This run uses the ASAP7 PDK with modified .lib files. The gates' delay, capacitance and power values were changed, so the results differ from those of the original ASAP7. The other PDK files (.lef, .gds, wire RC) are unchanged.

## src/rtl/fg_trapezoid_gen.sv

```systemverilog
// Trapezoid/pulse waveform generator channel: period counter, shadowed configuration,
// one-shot/continuous run control and saturated signed output.
module fg_trapezoid_gen #(
  parameter int unsigned COUNTER_BITWIDTH  = 32,
  parameter int unsigned WAVEFORM_BITWIDTH = 16
) (
  input  logic                                clk_i,
  input  logic                                rstn_i,
  input  logic                                clk_en_i,
  input  logic                                run_i,
  input  logic                                oneshot_i,
  input  logic [COUNTER_BITWIDTH-1:0]         period_i,
  input  logic [COUNTER_BITWIDTH-1:0]         on_time_i,
  input  logic [WAVEFORM_BITWIDTH-1:0]        k_rise_i,
  input  logic [WAVEFORM_BITWIDTH-1:0]        k_fall_i,
  input  logic [WAVEFORM_BITWIDTH-1:0]        amplitude_i,
  input  logic signed [WAVEFORM_BITWIDTH:0]   offset_i,
  input  logic                                invert_i,
  output logic signed [WAVEFORM_BITWIDTH:0]   out_o,
  output logic [1:0]                          phase_o,
  output logic                                period_start_o,
  output logic                                done_o
);

  localparam int unsigned CW = COUNTER_BITWIDTH;
  localparam int unsigned W  = WAVEFORM_BITWIDTH;
  localparam int unsigned OW = W + 1;
  localparam int unsigned SW = W + 3;
  localparam logic signed [SW-1:0] OUT_MAX = SW'((64'd1 << W) - 64'd1);
  localparam logic signed [SW-1:0] OUT_MIN = -OUT_MAX - SW'(1);

  typedef enum logic [1:0] {
    PH_ZERO = 2'd0,
    PH_RISE = 2'd1,
    PH_ON   = 2'd2,
    PH_FALL = 2'd3
  } phase_e;

  logic [CW-1:0]        c_q, c_d;
  logic [W-1:0]         val_q, val_d;
  phase_e               phase_q, phase_d;
  logic signed [OW-1:0] out_q, out_d;
  logic                 ps_q, ps_d;
  logic                 done_q, done_d;
  logic                 os_run_q, os_run_d;
  logic                 fin_q, fin_d;
  logic                 run_prev_q, run_prev_d;

  logic [CW-1:0]        period_s_q, period_s_d;
  logic [CW-1:0]        on_time_s_q, on_time_s_d;
  logic [W-1:0]         k_rise_s_q, k_rise_s_d;
  logic [W-1:0]         k_fall_s_q, k_fall_s_d;
  logic [W-1:0]         amp_s_q, amp_s_d;
  logic signed [OW-1:0] offset_s_q, offset_s_d;
  logic                 invert_s_q, invert_s_d;

  // Effective configuration for this tick: inputs at a period start, shadows otherwise
  logic [CW-1:0]        period_e, on_time_e;
  logic [W-1:0]         k_rise_e, k_fall_e, amp_e;
  logic signed [OW-1:0] offset_e;
  logic                 invert_e;
  logic                 active, run_rise;
  logic [W:0]           rise_sum;
  logic signed [SW-1:0] ramp, sum;

  always_comb begin
    c_d         = c_q;
    val_d       = val_q;
    phase_d     = phase_q;
    out_d       = out_q;
    ps_d        = 1'b0;
    done_d      = done_q;
    os_run_d    = os_run_q;
    fin_d       = fin_q;
    run_prev_d  = run_prev_q;
    period_s_d  = period_s_q;
    on_time_s_d = on_time_s_q;
    k_rise_s_d  = k_rise_s_q;
    k_fall_s_d  = k_fall_s_q;
    amp_s_d     = amp_s_q;
    offset_s_d  = offset_s_q;
    invert_s_d  = invert_s_q;
    period_e    = period_s_q;
    on_time_e   = on_time_s_q;
    k_rise_e    = k_rise_s_q;
    k_fall_e    = k_fall_s_q;
    amp_e       = amp_s_q;
    offset_e    = offset_s_q;
    invert_e    = invert_s_q;
    active      = 1'b0;
    run_rise    = 1'b0;
    rise_sum    = '0;
    ramp        = '0;
    sum         = '0;

    if (clk_en_i) begin
      run_prev_d = run_i;
      run_rise   = run_i & ~run_prev_q;
      fin_d      = 1'b0;

      if (c_q == '0) begin
        period_e    = period_i;
        on_time_e   = on_time_i;
        k_rise_e    = k_rise_i;
        k_fall_e    = k_fall_i;
        amp_e       = amplitude_i;
        offset_e    = offset_i;
        invert_e    = invert_i;
        period_s_d  = period_i;
        on_time_s_d = on_time_i;
        k_rise_s_d  = k_rise_i;
        k_fall_s_d  = k_fall_i;
        amp_s_d     = amplitude_i;
        offset_s_d  = offset_i;
        invert_s_d  = invert_i;
      end

      if (oneshot_i) active = run_i & (os_run_q | (run_rise & ~done_q));
      else           active = run_i;

      if (active) begin
        if (c_q == '0)                                 phase_d = PH_RISE;
        else if (c_q == on_time_e)                     phase_d = PH_FALL;
        else if (phase_q == PH_RISE && val_q == amp_e) phase_d = PH_ON;
        else if (phase_q == PH_FALL && val_q == '0)    phase_d = PH_ZERO;
        else                                           phase_d = phase_q;

        rise_sum = {1'b0, val_q} + {1'b0, k_rise_e};
        unique case (phase_d)
          PH_RISE: val_d = (k_rise_e == '0 || rise_sum >= {1'b0, amp_e}) ? amp_e : rise_sum[W-1:0];
          PH_ON:   val_d = amp_e;
          PH_FALL: val_d = (k_fall_e == '0 || val_q <= k_fall_e) ? '0 : val_q - k_fall_e;
          default: val_d = '0;
        endcase

        ps_d   = (c_q == '0);
        c_d    = (c_q == period_e) ? '0 : c_q + CW'(1);
        done_d = 1'b0;
        // One-shot ends after the last counter value; done follows on the next tick
        if (oneshot_i && c_q == period_e) begin
          os_run_d = 1'b0;
          fin_d    = 1'b1;
        end else begin
          os_run_d = oneshot_i;
        end
      end else begin
        c_d      = '0;
        val_d    = '0;
        phase_d  = PH_ZERO;
        os_run_d = 1'b0;
        done_d   = oneshot_i & run_i & (done_q | fin_q);
      end

      ramp = invert_e ? -$signed({3'b000, val_d}) : $signed({3'b000, val_d});
      sum  = SW'(offset_e) + ramp;
      if (sum > OUT_MAX)      out_d = OW'(OUT_MAX);
      else if (sum < OUT_MIN) out_d = OW'(OUT_MIN);
      else                    out_d = OW'(sum);
    end
  end

  always_ff @(posedge clk_i or negedge rstn_i) begin
    if (!rstn_i) begin
      c_q         <= '0;
      val_q       <= '0;
      phase_q     <= PH_ZERO;
      out_q       <= '0;
      ps_q        <= 1'b0;
      done_q      <= 1'b0;
      os_run_q    <= 1'b0;
      fin_q       <= 1'b0;
      run_prev_q  <= 1'b0;
      period_s_q  <= '0;
      on_time_s_q <= '0;
      k_rise_s_q  <= '0;
      k_fall_s_q  <= '0;
      amp_s_q     <= '0;
      offset_s_q  <= '0;
      invert_s_q  <= 1'b0;
    end else begin
      c_q         <= c_d;
      val_q       <= val_d;
      phase_q     <= phase_d;
      out_q       <= out_d;
      ps_q        <= ps_d;
      done_q      <= done_d;
      os_run_q    <= os_run_d;
      fin_q       <= fin_d;
      run_prev_q  <= run_prev_d;
      period_s_q  <= period_s_d;
      on_time_s_q <= on_time_s_d;
      k_rise_s_q  <= k_rise_s_d;
      k_fall_s_q  <= k_fall_s_d;
      amp_s_q     <= amp_s_d;
      offset_s_q  <= offset_s_d;
      invert_s_q  <= invert_s_d;
    end
  end

  assign out_o          = out_q;
  assign phase_o        = phase_q;
  assign period_start_o = ps_q;
  assign done_o         = done_q;

endmodule

```

## config.mk

```make
export PLATFORM = asap7
export DESIGN_NAME = fg_trapezoid_gen
export DESIGN_NICKNAME = d
export VERILOG_FILES = /design/src/rtl/fg_trapezoid_gen.sv
export SDC_FILE = /design/constraint.sdc
export NUM_CORES = 1
export LEC_CHECK = 0
export BC_NLDM_LIB_FILES = /design/modified/asap7sc7p5t_AO_RVT_FF_nldm_211120.lib /design/modified/asap7sc7p5t_INVBUF_RVT_FF_nldm_220122.lib /design/modified/asap7sc7p5t_OA_RVT_FF_nldm_211120.lib /design/modified/asap7sc7p5t_SIMPLE_RVT_FF_nldm_211120.lib /design/modified/asap7sc7p5t_SEQ_RVT_FF_nldm_220123.lib
export BUFFER_PORTS_ARGS = -buffer_cell BUFx2_ASAP7_75t_R
export CAP_MARGIN = 20
export CORE_AREA = 1 1 24.7 29.6
export CORNER = BC
export CTS_CLUSTER_DIAMETER = 15
export CTS_CLUSTER_SIZE = 8
export DETAILED_ROUTE_END_ITERATION = 7
export DIE_AREA = 0 0 25.7 30.6
export GPL_ROUTABILITY_DRIVEN = 0
export PLACE_DENSITY_LB_ADDON = 0.1
export SETUP_SLACK_MARGIN = 30.0
export SLEW_MARGIN = 20
export SYNTH_ARGS = -nofsm -noshare
export SYNTH_HDL_FRONTEND = slang
export SYNTH_SLANG_ARGS = --single-unit
```

## constraint.sdc

```tcl
# times in ps, capacitances in fF
create_clock -name clk_i -period 2200 [get_ports clk_i]
set_clock_uncertainty 10 [all_clocks]
set_input_delay 110 -clock clk_i [delete_from_list [all_inputs] [get_ports clk_i]]
set_output_delay 110 -clock clk_i [all_outputs]
set_load 2 [all_outputs]
```

## asap7_excerpts/config.mk

```make
# Excerpt of asap7/config.mk
# The design's config.mk overrides what is set with ?=.
export DONT_USE_CELLS          = *x1p*_ASAP7* *xp*_ASAP7*
export DONT_USE_CELLS          += SDF* ICG*
export MIN_ROUTING_LAYER       ?= M2
export MIN_CLK_ROUTING_LAYER   ?= M4
export MAX_ROUTING_LAYER       ?= M7
```

## asap7_excerpts/tech.lef

```lef
# Excerpt of asap7/lef/asap7_tech_1x_201209.lef
LAYER M1
  TYPE ROUTING ;
  DIRECTION VERTICAL ;
  PITCH 0.036 ;
  WIDTH 0.018 ;
END M1
LAYER M2
  TYPE ROUTING ;
  DIRECTION HORIZONTAL ;
  WIDTH 0.018 ;
  PITCH 0.045 0.036 ;
END M2
LAYER M3
  TYPE ROUTING ;
  DIRECTION VERTICAL ;
  PITCH 0.036 ;
  WIDTH 0.018 ;
END M3
LAYER M4
  TYPE ROUTING ;
  DIRECTION HORIZONTAL ;
  PITCH 0.048 ;
  WIDTH 0.024 ;
END M4
LAYER M5
  TYPE ROUTING ;
  DIRECTION VERTICAL ;
  PITCH 0.048 ;
  WIDTH 0.024 ;
END M5
LAYER M6
  TYPE ROUTING ;
  DIRECTION HORIZONTAL ;
  PITCH 0.064 ;
  WIDTH 0.032 ;
END M6
LAYER M7
  TYPE ROUTING ;
  DIRECTION VERTICAL ;
  PITCH 0.064 ;
  WIDTH 0.032 ;
  TYPE ROUTING ;
  DIRECTION VERTICAL ;
END M7
# Excerpt of asap7/lef/asap7sc7p5t_28_R_1x_220121a.lef
SITE asap7sc7p5t
  CLASS CORE ;
  SIZE 0.054 BY 0.270 ;
END asap7sc7p5t
```

## asap7_excerpts/setRC.tcl

```tcl
# Excerpt of asap7/setRC.tcl
# kohm/um and fF/um, for estimates until the routed wires are extracted.
set_layer_rc -layer M2 -resistance 4.62311E-02 -capacitance 1.84542E-01
set_layer_rc -layer M3 -resistance 3.63251E-02 -capacitance 1.53955E-01
set_layer_rc -layer M4 -resistance 2.03083E-02 -capacitance 1.89434E-01
set_layer_rc -layer M5 -resistance 1.93005E-02 -capacitance 1.71593E-01
set_layer_rc -layer M6 -resistance 1.18619E-02 -capacitance 1.76146E-01
set_layer_rc -layer M7 -resistance 1.25311E-02 -capacitance 1.47030E-01
set_wire_rc -signal -resistance 3.23151E-02 -capacitance 1.73323E-01
set_wire_rc -clock -resistance 5.13971E-02 -capacitance 1.44549E-01
```

## asap7_excerpts/modified/cells.lib

```liberty
/* modified .lib: these are not the original PDK's values */
/* An excerpt, not the whole library; the values are the modified ones that the flow read. It holds,
   for a selection of cell families, the type with the most instances after synthesis of the first
   run. Some cells of the worst setup path after layout of the first run are included. Some of that
   path's arcs have their delay table, with only the index points near the path's slews and loads.
   Of an arc's conditions, only those that set its delay on the path are kept. Further tables are
   examples, with their first few index points only. Units and nominal conditions, the same in each
   file, are given once. Everything else is left out. */
/* /design/modified/asap7sc7p5t_AO_RVT_FF_nldm_211120.lib (modified) */
library (asap7sc7p5t_AO_RVT_FF_nldm_211120) {
  delay_model : table_lookup;
  capacitive_load_unit (1,ff);
  leakage_power_unit : "1pW";
  time_unit : "1ps";
  voltage_unit : "1V";
  input_threshold_pct_fall : 50;
  input_threshold_pct_rise : 50;
  nom_voltage : 0.77;
  output_threshold_pct_fall : 50;
  output_threshold_pct_rise : 50;
  slew_lower_threshold_pct_fall : 10;
  slew_lower_threshold_pct_rise : 10;
  slew_upper_threshold_pct_fall : 90;
  slew_upper_threshold_pct_rise : 90;
  lu_table_template (delay_template_7x7_x1) {
    variable_1 : input_net_transition;
    variable_2 : total_output_net_capacitance;
  }
  power_lut_template (power_template_7x7_x1) {
    variable_1 : input_transition_time;
    variable_2 : total_output_net_capacitance;
  }
  cell (AO21x1_ASAP7_75t_R) {
    area : 0.08748;
    leakage_power () {
      value : 110.72;
    }
    pin (Y) {
      direction : output;
      function : "(A1 * A2) + (B)";
      timing () {
        related_pin : "A2";
        timing_sense : positive_unate;
        timing_type : combinational;
        cell_fall (delay_template_7x7_x1) {
          index_1 ("5, 10, 20, 40, 80, 160, 320");
          index_2 ("1.44, 2.88, 5.76");
          values ( \
            "17.2602, 21.4118, 29.0016", \
            "18.7628, 22.9012, 30.4998", \
            "21.6518, 25.8256, 33.4265", \
            "25.7684, 29.9842, 37.7513", \
            "31.7539, 36.1133, 43.9061", \
            "40.4509, 45.031, 52.9067", \
            "53.5587, 58.6122, 66.7944" \
          );
        }
      }
      internal_power () {
        related_pin : "B";
        when : "(!A1 * !A2)";
        rise_power (power_template_7x7_x1) {
          index_1 ("5, 10, 20");
          index_2 ("0.72, 1.44");
          values ( \
            "0.173143, 0.181288", \
            "0.164829, 0.171532", \
            "0.159961, 0.166037" \
          );
        }
      }
    }
    pin (A1) {
      direction : input;
      capacitance : 0.76261;
    }
    pin (A2) {
      direction : input;
      capacitance : 0.780033;
    }
    pin (B) {
      direction : input;
      capacitance : 0.780389;
    }
  }
}
/* /design/modified/asap7sc7p5t_INVBUF_RVT_FF_nldm_220122.lib (modified) */
library (asap7sc7p5t_INVBUF_RVT_FF_nldm_211120) {
  lu_table_template (delay_template_7x7_x1) {
    variable_1 : input_net_transition;
    variable_2 : total_output_net_capacitance;
  }
  cell (BUFx2_ASAP7_75t_R) {
    area : 0.0729;
    leakage_power () {
      value : 86.1088;
    }
    pin (Y) {
      direction : output;
      function : "A";
    }
    pin (A) {
      direction : input;
      capacitance : 0.634746;
    }
  }
  cell (BUFx3_ASAP7_75t_R) {
    area : 0.08748;
    pin (Y) {
      direction : output;
      function : "A";
      timing () {
        related_pin : "A";
        timing_sense : positive_unate;
        timing_type : combinational;
        cell_fall (delay_template_7x7_x1) {
          index_1 ("80, 160, 320");
          index_2 ("23.04, 46.08");
          values ( \
            "86.9742, 120.157", \
            "104.888, 137.843", \
            "131.379, 164.387" \
          );
        }
      }
    }
    pin (A) {
      direction : input;
      capacitance : 0.762864;
    }
  }
  cell (INVx1_ASAP7_75t_R) {
    area : 0.04374;
    leakage_power () {
      value : 50.2289;
    }
    pin (Y) {
      direction : output;
      function : "!A";
      timing () {
        related_pin : "A";
        timing_sense : negative_unate;
        timing_type : combinational;
        cell_rise (delay_template_7x7_x1) {
          index_1 ("5, 10, 20");
          index_2 ("0.72, 1.44, 2.88");
          values ( \
            "7.77357, 10.7294, 16.5173", \
            "9.98574, 13.2463, 19.0082", \
            "13.1164, 17.4474, 24.2722" \
          );
        }
      }
    }
    pin (A) {
      direction : input;
      capacitance : 0.902505;
    }
  }
}
/* /design/modified/asap7sc7p5t_OA_RVT_FF_nldm_211120.lib (modified) */
library (asap7sc7p5t_OA_RVT_FF_nldm_211120) {
  lu_table_template (delay_template_7x7_x1) {
    variable_1 : input_net_transition;
    variable_2 : total_output_net_capacitance;
  }
  cell (OA21x2_ASAP7_75t_R) {
    area : 0.10206;
    leakage_power () {
      value : 107.738;
    }
    pin (Y) {
      direction : output;
      function : "(A1 * B) + (A2 * B)";
    }
    pin (A1) {
      direction : input;
      capacitance : 0.587439;
    }
    pin (A2) {
      direction : input;
      capacitance : 0.616065;
    }
    pin (B) {
      direction : input;
      capacitance : 0.604505;
    }
  }
  cell (OA31x2_ASAP7_75t_R) {
    area : 0.2187;
    pin (Y) {
      direction : output;
      function : "(A1 * B1) + (A2 * B1) + (A3 * B1)";
      timing () {
        related_pin : "A3";
        timing_sense : positive_unate;
        timing_type : combinational;
        cell_rise (delay_template_7x7_x1) {
          index_1 ("20, 40");
          index_2 ("2.88, 5.76");
          values ( \
            "26.4048, 31.1676", \
            "31.042, 35.9497" \
          );
        }
      }
    }
    pin (A1) {
      direction : input;
      capacitance : 0.928016;
    }
    pin (A2) {
      direction : input;
      capacitance : 0.932108;
    }
    pin (A3) {
      direction : input;
      capacitance : 1.10076;
    }
    pin (B1) {
      direction : input;
      capacitance : 0.528356;
    }
  }
}
/* /design/modified/asap7sc7p5t_SIMPLE_RVT_FF_nldm_211120.lib (modified) */
library (asap7sc7p5t_SIMPLE_RVT_FF_nldm_250407) {
  lu_table_template (delay_template_7x7) {
    variable_1 : input_net_transition;
    variable_2 : total_output_net_capacitance;
  }
  power_lut_template (power_template_7x7) {
    variable_1 : input_transition_time;
    variable_2 : total_output_net_capacitance;
  }
  cell (AND2x2_ASAP7_75t_R) {
    area : 0.08748;
    cell_leakage_power : 82.2506;
    leakage_power () {
      value : 82.2506;
    }
    pin (Y) {
      direction : output;
      function : "(A * B)";
      timing () {
        related_pin : "A";
        timing_sense : positive_unate;
        timing_type : combinational;
        cell_fall (delay_template_7x7) {
          index_1 ("10, 20, 40, 80");
          index_2 ("1.44, 2.88, 5.76, 11.52");
          values ( \
            "24.7347, 28.1191, 33.8788, 44.3603", \
            "29.7235, 33.1097, 38.8755, 49.3776", \
            "37.6224, 41.1579, 47.0493, 57.6219", \
            "48.81, 52.6405, 58.7619, 69.4918" \
          );
        }
      }
    }
    pin (A) {
      direction : input;
      capacitance : 0.723875;
    }
    pin (B) {
      direction : input;
      capacitance : 0.738574;
    }
  }
  cell (MAJx2_ASAP7_75t_R) {
    area : 0.13122;
    cell_leakage_power : 100.611;
    leakage_power () {
      value : 100.611;
    }
    pin (Y) {
      direction : output;
      function : "(A * B) + (A * C) + (B * C)";
      timing () {
        related_pin : "A";
        timing_sense : positive_unate;
        timing_type : combinational;
        when : "(B * !C)";
        cell_fall (delay_template_7x7) {
          index_1 ("10, 20");
          index_2 ("1.44, 2.88, 5.76");
          values ( \
            "37.6053, 42.3332, 50.1517", \
            "43.2848, 47.9841, 55.8106" \
          );
        }
      }
    }
    pin (A) {
      direction : input;
      capacitance : 0.930725;
    }
    pin (B) {
      direction : input;
      capacitance : 1.76349;
    }
    pin (C) {
      direction : input;
      capacitance : 1.51865;
    }
  }
  cell (NAND2x1_ASAP7_75t_R) {
    area : 0.08748;
    cell_leakage_power : 94.1994;
    leakage_power () {
      value : 94.1994;
    }
    pin (Y) {
      direction : output;
      function : "(!A) + (!B)";
      timing () {
        related_pin : "A";
        timing_sense : negative_unate;
        timing_type : combinational;
        cell_fall (delay_template_7x7) {
          index_1 ("20, 40");
          index_2 ("5.76, 11.52, 23.04");
          values ( \
            "29.851, 48.1277, 84.4885", \
            "35.1798, 54.3828, 90.8438" \
          );
        }
      }
    }
    pin (A) {
      direction : input;
      capacitance : 1.57531;
    }
    pin (B) {
      direction : input;
      capacitance : 1.5776;
    }
  }
  cell (NOR2x1_ASAP7_75t_R) {
    area : 0.08748;
    cell_leakage_power : 44.9554;
    leakage_power () {
      value : 44.9554;
    }
    pin (Y) {
      direction : output;
      function : "(!A * !B)";
      timing () {
        related_pin : "A";
        timing_sense : negative_unate;
        timing_type : combinational;
        cell_rise (delay_template_7x7) {
          index_1 ("5, 10, 20");
          index_2 ("0.72, 1.44");
          values ( \
            "9.26698, 11.8471", \
            "10.9315, 13.594", \
            "13.076, 16.2504" \
          );
        }
      }
    }
    pin (A) {
      direction : input;
      capacitance : 1.13302;
    }
    pin (B) {
      direction : input;
      capacitance : 1.14836;
    }
  }
  cell (OR3x1_ASAP7_75t_R) {
    area : 0.08748;
    cell_leakage_power : 60.4296;
    leakage_power () {
      value : 60.4296;
    }
    pin (Y) {
      direction : output;
      function : "(A) + (B) + (C)";
    }
    pin (A) {
      direction : input;
      capacitance : 0.849804;
    }
    pin (B) {
      direction : input;
      capacitance : 0.797143;
    }
    pin (C) {
      direction : input;
      capacitance : 0.840148;
    }
  }
  cell (OR4x2_ASAP7_75t_R) {
    area : 0.11664;
    pin (Y) {
      direction : output;
      function : "(A) + (B) + (C) + (D)";
      timing () {
        related_pin : "A";
        timing_sense : positive_unate;
        timing_type : combinational;
        cell_fall (delay_template_7x7) {
          index_1 ("160, 320");
          index_2 ("23.04, 46.08");
          values ( \
            "98.391, 128.113", \
            "121.637, 151.252" \
          );
        }
      }
    }
    pin (A) {
      direction : input;
      capacitance : 0.854039;
    }
    pin (B) {
      direction : input;
      capacitance : 0.798161;
    }
    pin (C) {
      direction : input;
      capacitance : 0.795188;
    }
    pin (D) {
      direction : input;
      capacitance : 0.81863;
    }
  }
  cell (TIEHIx1_ASAP7_75t_R) {
    area : 0.04374;
    cell_leakage_power : 1.32321;
    leakage_power () {
      value : 1.32321;
    }
    pin (H) {
      direction : output;
      function : "1";
    }
  }
  cell (XNOR2x1_ASAP7_75t_R) {
    area : 0.17496;
    pin (Y) {
      direction : output;
      function : "(A * B) + (!A * !B)";
      timing () {
        related_pin : "B";
        timing_sense : non_unate;
        timing_type : combinational;
        cell_fall (delay_template_7x7) {
          index_1 ("20, 40");
          index_2 ("1.44, 2.88, 5.76");
          values ( \
            "10.9743, 14.5263, 20.9149", \
            "13.1902, 17.3632, 24.5813" \
          );
        }
      }
    }
    pin (A) {
      direction : input;
      capacitance : 1.73166;
    }
    pin (B) {
      direction : input;
      capacitance : 1.75022;
    }
  }
  cell (XNOR2x2_ASAP7_75t_R) {
    area : 0.16038;
    cell_leakage_power : 129.667;
    leakage_power () {
      value : 129.667;
    }
    pin (Y) {
      direction : output;
      function : "(A * B) + (!A * !B)";
      internal_power () {
        related_pin : "B";
        rise_power (power_template_7x7) {
          index_1 ("5, 10");
          index_2 ("1.44, 2.88, 5.76");
          values ( \
            "1.46064, 1.48369, 1.50325", \
            "1.44668, 1.46835, 1.48911" \
          );
        }
      }
    }
    pin (A) {
      direction : input;
      capacitance : 1.11471;
    }
    pin (B) {
      direction : input;
      capacitance : 1.04477;
    }
  }
}
/* /design/modified/asap7sc7p5t_SEQ_RVT_FF_nldm_220123.lib (modified) */
library (asap7sc7p5t_SEQ_RVT_FF_nldm_220123) {
  lu_table_template (delay_template_7x7) {
    variable_1 : input_net_transition;
    variable_2 : total_output_net_capacitance;
  }
  power_lut_template (passive_power_template_7x1) {
    variable_1 : input_transition_time;
  }
  cell (DFFASRHQNx1_ASAP7_75t_R) {
    area : 0.37908;
    leakage_power () {
      value : 171.604;
    }
    pin (QN) {
      direction : output;
      function : "IQN";
      timing () {
        related_pin : "CLK";
        timing_sense : non_unate;
        timing_type : rising_edge;
        cell_rise (delay_template_7x7) {
          index_1 ("10, 20");
          index_2 ("2.88, 5.76, 11.52");
          values ( \
            "69.3584, 83.3886, 107.314", \
            "73.2846, 87.3191, 111.235" \
          );
        }
      }
    }
    pin (CLK) {
      direction : input;
      capacitance : 0.734602;
      internal_power () {
        when : "(!D * !RESETN * !SETN * !QN)";
        rise_power (passive_power_template_7x1) {
          index_1 ("5, 10");
          values ( \
            "0.48168, 0.47471" \
          );
        }
      }
    }
    pin (D) {
      direction : input;
      capacitance : 0.910206;
    }
    pin (RESETN) {
      direction : input;
      capacitance : 1.17225;
    }
    pin (SETN) {
      direction : input;
      capacitance : 1.70011;
    }
    ff (IQN,IQNN) {
      clear : "!SETN";
      clocked_on : "CLK";
      next_state : "!D";
      preset : "!RESETN";
    }
  }
}
```

Results with the modified .lib:
Use of the excerpt's cells after synthesis of the first run
{"cell_type": "AO21x1", "count": 234, "total_area_um2": 20.470}
{"cell_type": "DFFASRHQNx1", "count": 202, "total_area_um2": 76.574}
{"cell_type": "NAND2x1", "count": 152, "total_area_um2": 13.297}
{"cell_type": "INVx1", "count": 133, "total_area_um2": 5.817}
{"cell_type": "NOR2x1", "count": 129, "total_area_um2": 11.285}
{"cell_type": "XNOR2x2", "count": 123, "total_area_um2": 19.727}
{"cell_type": "OA21x2", "count": 112, "total_area_um2": 11.431}
{"cell_type": "BUFx2", "count": 102, "total_area_um2": 7.436}
{"cell_type": "AND2x2", "count": 83, "total_area_um2": 7.261}
{"cell_type": "OR3x1", "count": 57, "total_area_um2": 4.986}
{"cell_type": "MAJx2", "count": 44, "total_area_um2": 5.774}
{"cell_type": "BUFx3", "count": 35, "total_area_um2": 3.062}
{"cell_type": "OA31x2", "count": 12, "total_area_um2": 2.624}
{"cell_type": "XNOR2x1", "count": 5, "total_area_um2": 0.875}
{"cell_type": "OR4x2", "count": 2, "total_area_um2": 0.233}
{"cell_type": "TIEHIx1", "count": 1, "total_area_um2": 0.044}
{"cell_type": "other types (39)", "count": 593, "total_area_um2": 74.416}
{"cell_type": "total", "count": 2019, "total_area_um2": 265.312}

Worst setup path after layout of the first run, arc by arc
With extracted wires. A load is pins plus wire; the timer also models wire resistance, so a delay can differ from the table's value at that load.
{"block": "layout_launch", "path_kind": "register to register", "launch_clk_at_ps": 156.7}
{"cell_type": "DFFASRHQNx1", "arc": "CLK->QN", "edges": "rise->rise", "input_wire_delay_ps": 0.0, "input_transition_ps": 19.5, "load_fF": 9.15, "arc_delay_ps": 100.8}
{"cell_type": "AND4x1", "arc": "B->Y", "edges": "rise->rise", "input_wire_delay_ps": 0.8, "input_transition_ps": 94.9, "load_fF": 2.46, "arc_delay_ps": 58.2}
{"cell_type": "NAND2x1", "arc": "A->Y", "edges": "rise->fall", "input_wire_delay_ps": 0.2, "input_transition_ps": 33.2, "load_fF": 20.57, "arc_delay_ps": 77.7}
{"cell_type": "OR4x2", "arc": "A->Y", "edges": "fall->fall", "input_wire_delay_ps": 4.3, "input_transition_ps": 161.3, "load_fF": 40.21, "arc_delay_ps": 114.1}
{"cell_type": "BUFx3", "arc": "A->Y", "edges": "fall->fall", "input_wire_delay_ps": 10.9, "input_transition_ps": 133.0, "load_fF": 45.37, "arc_delay_ps": 121.1}
{"cell_type": "AO21x1", "arc": "A2->Y", "edges": "fall->fall", "input_wire_delay_ps": 19.8, "input_transition_ps": 172.4, "load_fF": 5.37, "arc_delay_ps": 52.7}
{"cell_type": "MAJx2", "arc": "B->Y", "edges": "fall->fall", "input_wire_delay_ps": 0.6, "input_transition_ps": 35.7, "load_fF": 3.29, "arc_delay_ps": 59.9}
{"cell_type": "AND2x2", "arc": "A->Y", "edges": "fall->fall", "input_wire_delay_ps": 0.3, "input_transition_ps": 30.5, "load_fF": 3.53, "arc_delay_ps": 38.6}
{"cell_type": "NAND3x1", "arc": "B->Y", "edges": "fall->rise", "input_wire_delay_ps": 0.2, "input_transition_ps": 19.5, "load_fF": 1.48, "arc_delay_ps": 25.3}
{"cell_type": "AND5x2", "arc": "D->Y", "edges": "rise->rise", "input_wire_delay_ps": 0.1, "input_transition_ps": 31.9, "load_fF": 4.70, "arc_delay_ps": 56.9}
{"cell_type": "XNOR2x1", "arc": "B->Y", "edges": "rise->fall", "input_wire_delay_ps": 0.5, "input_transition_ps": 33.2, "load_fF": 1.86, "arc_delay_ps": 13.5}
{"cell_type": "OR4x1", "arc": "C->Y", "edges": "fall->fall", "input_wire_delay_ps": 0.2, "input_transition_ps": 17.5, "load_fF": 3.67, "arc_delay_ps": 39.4}
{"cell_type": "(+12 left out)"}
{"cell_type": "MAJx2", "arc": "B->Y", "edges": "rise->rise", "input_wire_delay_ps": 0.4, "input_transition_ps": 13.1, "load_fF": 2.43, "arc_delay_ps": 41.6}
{"cell_type": "OA31x2", "arc": "A3->Y", "edges": "rise->rise", "input_wire_delay_ps": 0.3, "input_transition_ps": 23.4, "load_fF": 3.85, "arc_delay_ps": 28.6}
{"cell_type": "OAI21x1", "arc": "A1->Y", "edges": "rise->fall", "input_wire_delay_ps": 0.4, "input_transition_ps": 18.0, "load_fF": 1.07, "arc_delay_ps": 8.6}
{"cell_type": "MAJx2", "arc": "A->Y", "edges": "fall->fall", "input_wire_delay_ps": 0.1, "input_transition_ps": 10.9, "load_fF": 0.85, "arc_delay_ps": 36.2}
{"cell_type": "AO21x1", "arc": "A2->Y", "edges": "fall->fall", "input_wire_delay_ps": 0.1, "input_transition_ps": 14.3, "load_fF": 2.49, "arc_delay_ps": 22.9}
{"cell_type": "FAx1", "arc": "CI->CON", "edges": "fall->rise", "input_wire_delay_ps": 0.2, "input_transition_ps": 18.1, "load_fF": 8.29, "arc_delay_ps": 105.5}
{"cell_type": "FAx1", "arc": "CON->SN", "edges": "rise->fall", "input_wire_delay_ps": 0.0, "input_transition_ps": 208.7, "load_fF": 3.38, "arc_delay_ps": 85.3}
{"cell_type": "BUFx2", "arc": "A->Y", "edges": "fall->fall", "input_wire_delay_ps": 0.4, "input_transition_ps": 129.7, "load_fF": 3.03, "arc_delay_ps": 70.5}
{"cell_type": "NAND2x1", "arc": "B->Y", "edges": "fall->rise", "input_wire_delay_ps": 0.3, "input_transition_ps": 26.8, "load_fF": 8.77, "arc_delay_ps": 55.0}
{"cell_type": "NAND2x1", "arc": "B->Y", "edges": "rise->fall", "input_wire_delay_ps": 1.2, "input_transition_ps": 145.0, "load_fF": 3.58, "arc_delay_ps": 44.6}
{"cell_type": "OR3x1", "arc": "C->Y", "edges": "fall->fall", "input_wire_delay_ps": 0.2, "input_transition_ps": 68.8, "load_fF": 2.23, "arc_delay_ps": 35.1}
{"cell_type": "NAND3x1", "arc": "A->Y", "edges": "fall->rise", "input_wire_delay_ps": 0.3, "input_transition_ps": 18.7, "load_fF": 1.09, "arc_delay_ps": 19.1}
{"block": "layout_capture", "arrival_time_ps": 2048.1, "required_ps": 2318.9, "setup_slack_ps": 270.8}

Results with the modified .lib:
==> results of run 1 <==
## Yosys cell counts (13+ instances only)
| library cell | instances | area share, % |
|---|---|---|
| AO21x1 | 234 | 7.7 |
| DFFASRHQNx1 | 202 | 29 |
| NAND2x1 | 152 | 5.0 |
| INVx1 | 133 | 2.2 |
| NOR2x1 | 129 | 4.3 |
| XNOR2x2 | 123 | 7.4 |
| OA21x2 | 112 | 4.3 |
| BUFx2 | 102 | 2.8 |
| AND2x2 | 83 | 2.7 |
| AND3x1 | 76 | 2.5 |
| OR3x1 | 57 | 1.9 |
| AND5x1 | 54 | 2.4 |
| OA211x2 | 54 | 2.4 |
| AOI21x1 | 44 | 1.9 |
| MAJx2 | 44 | 2.2 |
| OR5x1 | 43 | 1.9 |
| OR4x1 | 41 | 1.6 |
| XOR2x2 | 36 | 2.2 |
| BUFx3 | 35 | 1.2 |
| OAI21x1 | 29 | 1.3 |
| OR2x2 | 28 | 0.92 |
| AO211x2 | 26 | 2.3 |
| AND4x1 | 20 | 0.77 |
| BUFx4f | 14 | 0.62 |
| AO22x1 | 13 | 0.64 |
## final cells by class
cell class	count	area, um^2	area share, %
Timing Repair Buffer	344	27.6	9.12
Tap cell	210	6.12	2.02
Sequential cell	202	76.6	25.3
Multi-Input combinational cell	1516	169	55.7
Inverter	133	5.85	1.93
Clock buffer	29	8.86	2.93
Clock inverter	2	0.321	0.106
Tie cell	202	8.84	2.92
## flip-flops by register name (all words and copies together), names as in the netlist, 2 cells and up
register	flops
c_q	32
on_time_s_q	32
period_s_q	32
offset_s_q	17
out_o	17
amp_s_q	16
k_fall_s_q	16
k_rise_s_q	16
val_q	16
phase_o	2
## kinds of logic after synthesis
group	Yosys count	synth area share, %
and+or+nand+nor	719	26.0
AOI/OAI and AO/OA	583	24.9
buffers and inverters	300	7.58
DFF	202	28.9
xor gates and xnor gates	164	9.94
adders and majority gates	50	2.64
other	1	0.0165
## worst reg2reg max path, delay by kind of cell (launching register included)
family                   cells  stage delay [ps]
adder cells (fa/ha/maj)      5              437
flip-flops                   1              101
XOR/XNOR                     1               14
buffers and inverters        3              228
AND/OR/NAND/NOR             17              812
AO/OA/AOI/OAI                8              300
## per-stage QoR
| stage | std cells | util (%) | instance area, um^2 | setup WS [ps] |
|---|---|---|---|---|
| 2_1_floorplan | 2220 | - | 274 | 601 |
| 3_3_place_gp | 2435 | 41.7 | 279 | 259 |
| 3_5_place_dp | 2437 | 41.7 | 279 | 316 |
| 4_1_cts | 2630 | 44.8 | 301 | 303 |
| 5_1_grt | 2638 | 45.2 | 303 | 222 |
| 6_report | 2638 | 45.2 | 303 | 271 |
## per-layer routing
metal  up-vias  wire, um
M4         188       515
M5           2       253
M6           0         0
M2       12000      2880
M3        1159      4090
M7           -         0
M1        7757         -
## worst max path at each step
stage | startpoint | endpoint | slack (ps) | depth (start not counted)
final | c_q[20] | out_o[14] | 271 | 34
after global routing | c_q[20] | out_o[14] | 222 | 34
after CTS | c_q[20] | out_o[14] | 303 | 34
after detailed placement | c_q[20] | out_o[14] | 316 | 34
after global placement | c_q[20] | out_o[14] | 259 | 33
after floorplan | c_q[17] | out_o[14] | 601 | 39
==> impl_metrics.ini, run 1 <==
[synthesis]
synth_ff_type = DFFASRHQNx1
async_flop_share_pct = 100
yosysWarnings = 1
synthCells = 2019
ys_ff_latch = 202
synthDistinctLibCells = 55
netlist_area_um2 = 265
syn-mean-instance-area_um2 = 0.131
seq_area_frac_synth_pct = 28.9

[worst_setup_path]
arrival_ps = 2048
cp-end-kind = flip-flop
slowest_delay_ps = 191
crit_slowest_cell = FAx1
reg2reg_depth = 34
ff2ff_setup_slack_ps = 271
cp_num_buf_inv = 3
crit_fanout = 42
reg2reg_to = out_o[14]
cp_data_required_time_ps = 2319
cp_top_family = simple AND/OR/NAND/NOR gates
r2r-start = c_q[20]
path_class = reg -> reg
cp-start-kind = flip-flop

[sta]
hold_viol_final = 0
period_needed_ps = 1929
whs_ps = 5.42
worstMarginPinSlew_ps = 231
drv_slew = 0
final-setup-viol-count = 0
rsz0062_at_grt = no
timing.fmax_ghz = 0.518
slew_headroom_pct = 27.7
finalCritPeriodShare_pct = 87.7
setup_tns_ps = 0

[cts]
cts_root_buffer = BUFx8
clkSinkCount = 202
postCtsSetupBuffers = 0
clock_latency_ps = 160
hold_buffers = 162
htreeDepth = 1
tritoncts = built
cts_max_path_buffers = 3
path_clk_slew_ps = 20
cts_buffers = 29

[cells_and_area]
diodes = 0
area_growth_pct = 14.2
nets = 2569
nFillCells = 3441
layout-drive-gt1-share_pct = 38.5
final_cell_mix = BUFx2 (316), AO21x1 (234), DFFASRHQNx1 (202), TIEHIx1 (202), NAND2x1 (151)
final_common_cell = BUFx2

[worst_hold_path]
holdPathStages = 3
hp-class = in -> reg
hold_path_end = k_fall_s_q[14]
worstHoldStart = k_fall_i[14]

[grt]
grt_pass1_vias = 18900
grt_busiest_layer = M3
grt_usage_pct = 11.5
use_m4_pct = 1.58
overflow = 0
grt_pass1_wl_mm = 11.3
grt_max_degree = 84
use_m3_pct = 25.7
use_m2_pct = 25.7

[placed_design]
portBuffers = 155
dp_hpwl_mm = 5.77

[floorplanning]
die_w_um = 25.7
die_h_um = 30.6
boundaryPins = 156
rows = 105
core_area_um2 = 671
start_util_pct = 39.6
die_area_um2 = 786

[drt]
dr.pass1.iters = 4
drc_errors = 0
viasPerCell = 8.02
vias = 21200
final_antenna_net_count = 0
finalWirelength_mm = 7.74
post_drt_wl_per_cell_um = 2.94
drtIter0Drc = 551

[job]
drv_cap = 0

[status]
status = finished clean
Power of run 1 is not shown: default switching activity piles up to over one toggle a cycle in this logic, so the estimate is an artifact.
==> run 2, diff against run 1 <==
--- a/config.mk
+++ b/config.mk
@@ -10,6 +10,7 @@
 export CAP_MARGIN = 20
 export CORE_AREA = 1 1 24.7 29.6
 export CORNER = BC
+export CTS_BUF_LIST = BUFx16f_ASAP7_75t_R
 export CTS_CLUSTER_DIAMETER = 15
 export CTS_CLUSTER_SIZE = 8
 export DETAILED_ROUTE_END_ITERATION = 7
Results with the modified .lib:
==> run 2 against run 1 <==
First-iteration DRC count did not move. Die area unchanged. Register-to-register slack gained 5 ps. Non-clock buffer count decreased by 102. Hold slack worse by 0.13 ps. Maximum frequency is 0.24% higher. Largest cell class unchanged.
==> impl_metrics.ini, run 2 (synthesis results as in run 1) <==
[cts]
tritoncts = built
cts_buffers = 29
postCtsSetupBuffers = 0
postCtsResizedCells = 0
htreeDepth = 1
hold_buffers = 62
cts_max_path_buffers = 3
clkSinkCount = 202
clock_latency_ps = 129
cts_root_buffer = BUFx16f
path_clk_slew_ps = 18

[worst_setup_path]
slowest_delay_ps = 190
r2r-start = c_q[20]
path_class = reg -> reg
crit_start = c_q[20]
cp-end-kind = flip-flop
arrival_ps = 2017
crit_fanout = 42
crit_slowest_cell = FAx1
reg2reg_depth = 34
cp-start-kind = flip-flop
cp_data_required_time_ps = 2293

[job]
drv_cap = 0

[placed_design]
dp_hpwl_mm = 5.77
portBuffers = 155

[cells_and_area]
reg_top3 = c_q: 32 flops, on_time_s_q: 32 flops, period_s_q: 32 flops
layout-drive-gt1-share_pct = 35.8
nFillCells = 3415
ff_latch_area_um2 = 76.6
diodes = 0
final_common_cell = AO21x1
final_cell_mix = AO21x1 (234), BUFx2 (217), DFFASRHQNx1 (202), TIEHIx1 (202), NAND2x1 (151)
area_growth_pct = 11.3
multi_input_area_um2 = 169
nets = 2467

[drt]
finalWirelength_mm = 7.62
post_drt_wl_per_cell_um = 3.00
wl_m2_mm = 2.83
final_antenna_net_count = 0
viasPerCell = 8.14
m4_length_um = 525
drtIter0Drc = 551
vias = 20700
drc_errors = 0
top_layer = M5
dr.pass1.iters = 4
wl_m3_mm = 4.01

[sta]
rsz0062_at_grt = no
hold_viol_final = 0
drv_slew = 0
worstMarginPinSlew_ps = 256
period_needed_ps = 1925
final-setup-viol-count = 0
timing.fmax_ghz = 0.520
slew_headroom_pct = 19.9
finalCritPeriodShare_pct = 87.5
setup_tns_ps = 0

[grt]
overflow = 0
grt_usage_pct = 11.3
grt_pass1_vias = 18300
grt_max_degree = 84
grt_pass1_wl_mm = 11.1

[worst_hold_path]
hp-class = in -> async

[floorplanning]
start_util_pct = 39.6
die_area_um2 = 786
die_h_um = 30.6
core_area_um2 = 671
rows = 105
die_w_um = 25.7
boundaryPins = 156

[status]
status = finished clean
run 2: area by class of cell:
cell class,count,area share [%]
Multi-Input combinational cell,1516,57.1
Sequential cell,202,25.9
Timing Repair Buffer,242,6.66
Clock buffer,29,3.15
Tie cell,202,2.99
Tap cell,210,2.07
Inverter,133,1.98
Clock inverter,2,0.109
run 2: through the flow:
stage          cells  util [%]  worst slack (ps)  hold WS, ps  area, um^2
4_1_cts         2530      43.8               298        0.743         294
5_1_grt         2536      44.0               223         2.57         295
6_report        2536      44.0               275         5.29         295
2_1_floorplan   2220         -               601         42.1         274
3_3_place_gp    2435      41.7               259         49.0         279
3_5_place_dp    2437      41.7               316         49.2         279
run 2: final timing paths:
kind	slack, ps	end
min reg2reg	49	out_o[3]
max in group asynchronous	1837	on_time_s_q[4]
max	275	out_o[14]
min	5	out_o[4]
min in group clk_i	14	on_time_s_q[2]
max reg2reg	275	out_o[14]
run 2: routing by layer:
layer | up-vias | track usage (%)
M1 | 7553 | -
M2 | 11800 | 25.1
M3 | 1128 | 25.2
M4 | 174 | 1.73
M5 | 0 | 2.52
M6 | 0 | 0
M7 | - | 0
run 2: critical path: cells and delay by family, from the launching register on:
family	cells	cell delay, ps
AND/OR/NAND/NOR	17	798
adder cells (fa/ha/maj)	5	434
XOR/XNOR	1	14
AO/OA/AOI/OAI	8	278
flip-flops	1	100
buffers and inverters	3	218
Power of run 2 is left out for the same reason.
==> run 3, diff against run 2 <==
==> constraint.sdc (replaced) <==
# times in ps, capacitances in fF
create_clock -name clk_i -period 1920 [get_ports clk_i]
set_clock_uncertainty 10 [all_clocks]
set_input_delay 96 -clock clk_i [delete_from_list [all_inputs] [get_ports clk_i]]
set_output_delay 96 -clock clk_i [all_outputs]
set_load 2 [all_outputs]
Results with the modified .lib:
==> run 3 against run 2 <==
Flip-flop and latch count is the same. Setup slack got worse by 120 ps. Wire length grew 0.37%.
==> impl_metrics.ini, run 3 (synthesis results as in run 1) <==
[status]
status = finished clean

[drt]
drc_errors = 0
final_antenna_net_count = 0
finalWirelength_mm = 7.65
drtIter0Drc = 395
dr.pass1.iters = 4
viasPerCell = 8.14
post_drt_wl_per_cell_um = 2.96
vias = 21000

[sta]
final-setup-viol-count = 0
worstMarginPinSlew_ps = 277
drv_slew = 0
rsz0062_at_grt = no
hold_viol_final = 0
slew_headroom_pct = 13.4
finalCritPeriodShare_pct = 91.7
setup_tns_ps = 0
layout_setup_ws_ps = 159
period_needed_ps = 1761
timing.fmax_ghz = 0.568

[grt]
grt_pass1_vias = 18900
grt_pass1_wl_mm = 11.2
grt_usage_pct = 11.4
overflow = 0
grt_max_degree = 89

[cells_and_area]
nets = 2512
reg_top3 = c_q: 32 flops, on_time_s_q: 32 flops, period_s_q: 32 flops
multi_input_area_um2 = 169
ff_latch_area_um2 = 76.6
layout-drive-gt1-share_pct = 37.0
nFillCells = 3522
area_growth_pct = 12.4
final_common_cell = BUFx2
final_cell_mix = BUFx2 (259), AO21x1 (234), DFFASRHQNx1 (202), TIEHIx1 (202), NAND2x1 (151)
fin_area_um2 = 298
diodes = 0

[placed_design]
dpl_cell_area_um2 = 280
dp_hpwl_mm = 5.78
portBuffers = 155
place_ws_ps = 178

[worst_setup_path]
ff2ff_setup_slack_ps = 159
crit_fanout = 49
arrival_ps = 1871
reg2reg_to = out_o[12]
slowest_delay_ps = 178
path_class = reg -> reg
cp-end-kind = flip-flop
crit_slowest_cell = FAx1
r2r-start = c_q[2]
critPathCapture = out_o[12]
crit_start = c_q[2]
reg2reg_depth = 34
cp_data_required_time_ps = 2030
cpMostUsedCell = MAJx2
cp-start-kind = flip-flop

[job]
drv_cap = 0

[cts]
postCtsSetupBuffers = 0
htreeDepth = 1
cts_max_path_buffers = 3
clkSinkCount = 202
tritoncts = built
cts_root_buffer = BUFx16f
path_clk_slew_ps = 18
cts_buffers = 29
clock_latency_ps = 128

[floorplanning]
die_area_um2 = 786
boundaryPins = 156
die_h_um = 30.6
core_area_um2 = 671
rows = 105
die_w_um = 25.7
start_util_pct = 39.6

[worst_hold_path]
hp-class = in -> reg
run 3: cell types whose count changed in the layout (fill, tap and decap cells not counted), sizes merged:
cell | before | now
BUF | 271 | 316
run 3: worst min path at each step:
| stage | from | endpoint | slack, ps | cells past startpoint |
|---|---|---|---|---|
| after floorplan | fin_q | fin_q | 42 | 1 |
| after global placement | out_o[3] | out_o[3] | 49 | 1 |
| after detailed placement | out_o[3] | out_o[3] | 50 | 1 |
| after CTS | period_i[26] | period_s_q[26] | 0.009 | 3 |
| after global routing | offset_i[13] | offset_s_q[13] | 3 | 4 |
| final | offset_i[13] | offset_s_q[13] | 7 | 4 |
run 3: final cells by class:
type / count / area share [%]
multi-input combinational: 1516 / 56.6
clock inverter: 2 / 0.108
clock buffer: 29 / 3.12
sequential: 202 / 25.7
tap: 210 / 2.05
tie: 202 / 2.96
timing repair buffer: 287 / 7.55
inverter: 133 / 1.96
run 3: metal layers:
metal	share of wire (%)	wire length, um	global-route usage (%)
M6	0	0	0
M5	3.1	239	2.40
M2	36	2770	24.5
M7	0	0	0
M4	7.3	556	1.89
M3	53	4090	25.9
run 3: what timing repair did:
item	4_1_cts	5_1_grt
setup endpoints to repair	0	0
resized for setup	0	0
hold buffers	103	1
hold endpoints to repair	126	1
run 3: per-stage QoR:
stage               hold slack [ps]  cells  util (%)
global route                   3.38   2581      44.5
detailed placement             49.6   2443      41.8
floorplan                      42.1   2220         -
finish                         7.08   2581      44.5
CTS                         0.00933   2577      44.3
global placement               49.3   2441      41.7
run 3: worst max-delay path: cells and delay by family (launching register included):
kind	cells	cell delay, ps
AOI/OAI and AO/OA	12	353
adders and majority gates	8	646
DFF	1	104
and+or+nand+nor	13	533
buffers and inverters	1	58
Power of run 3 is left out for the same reason.
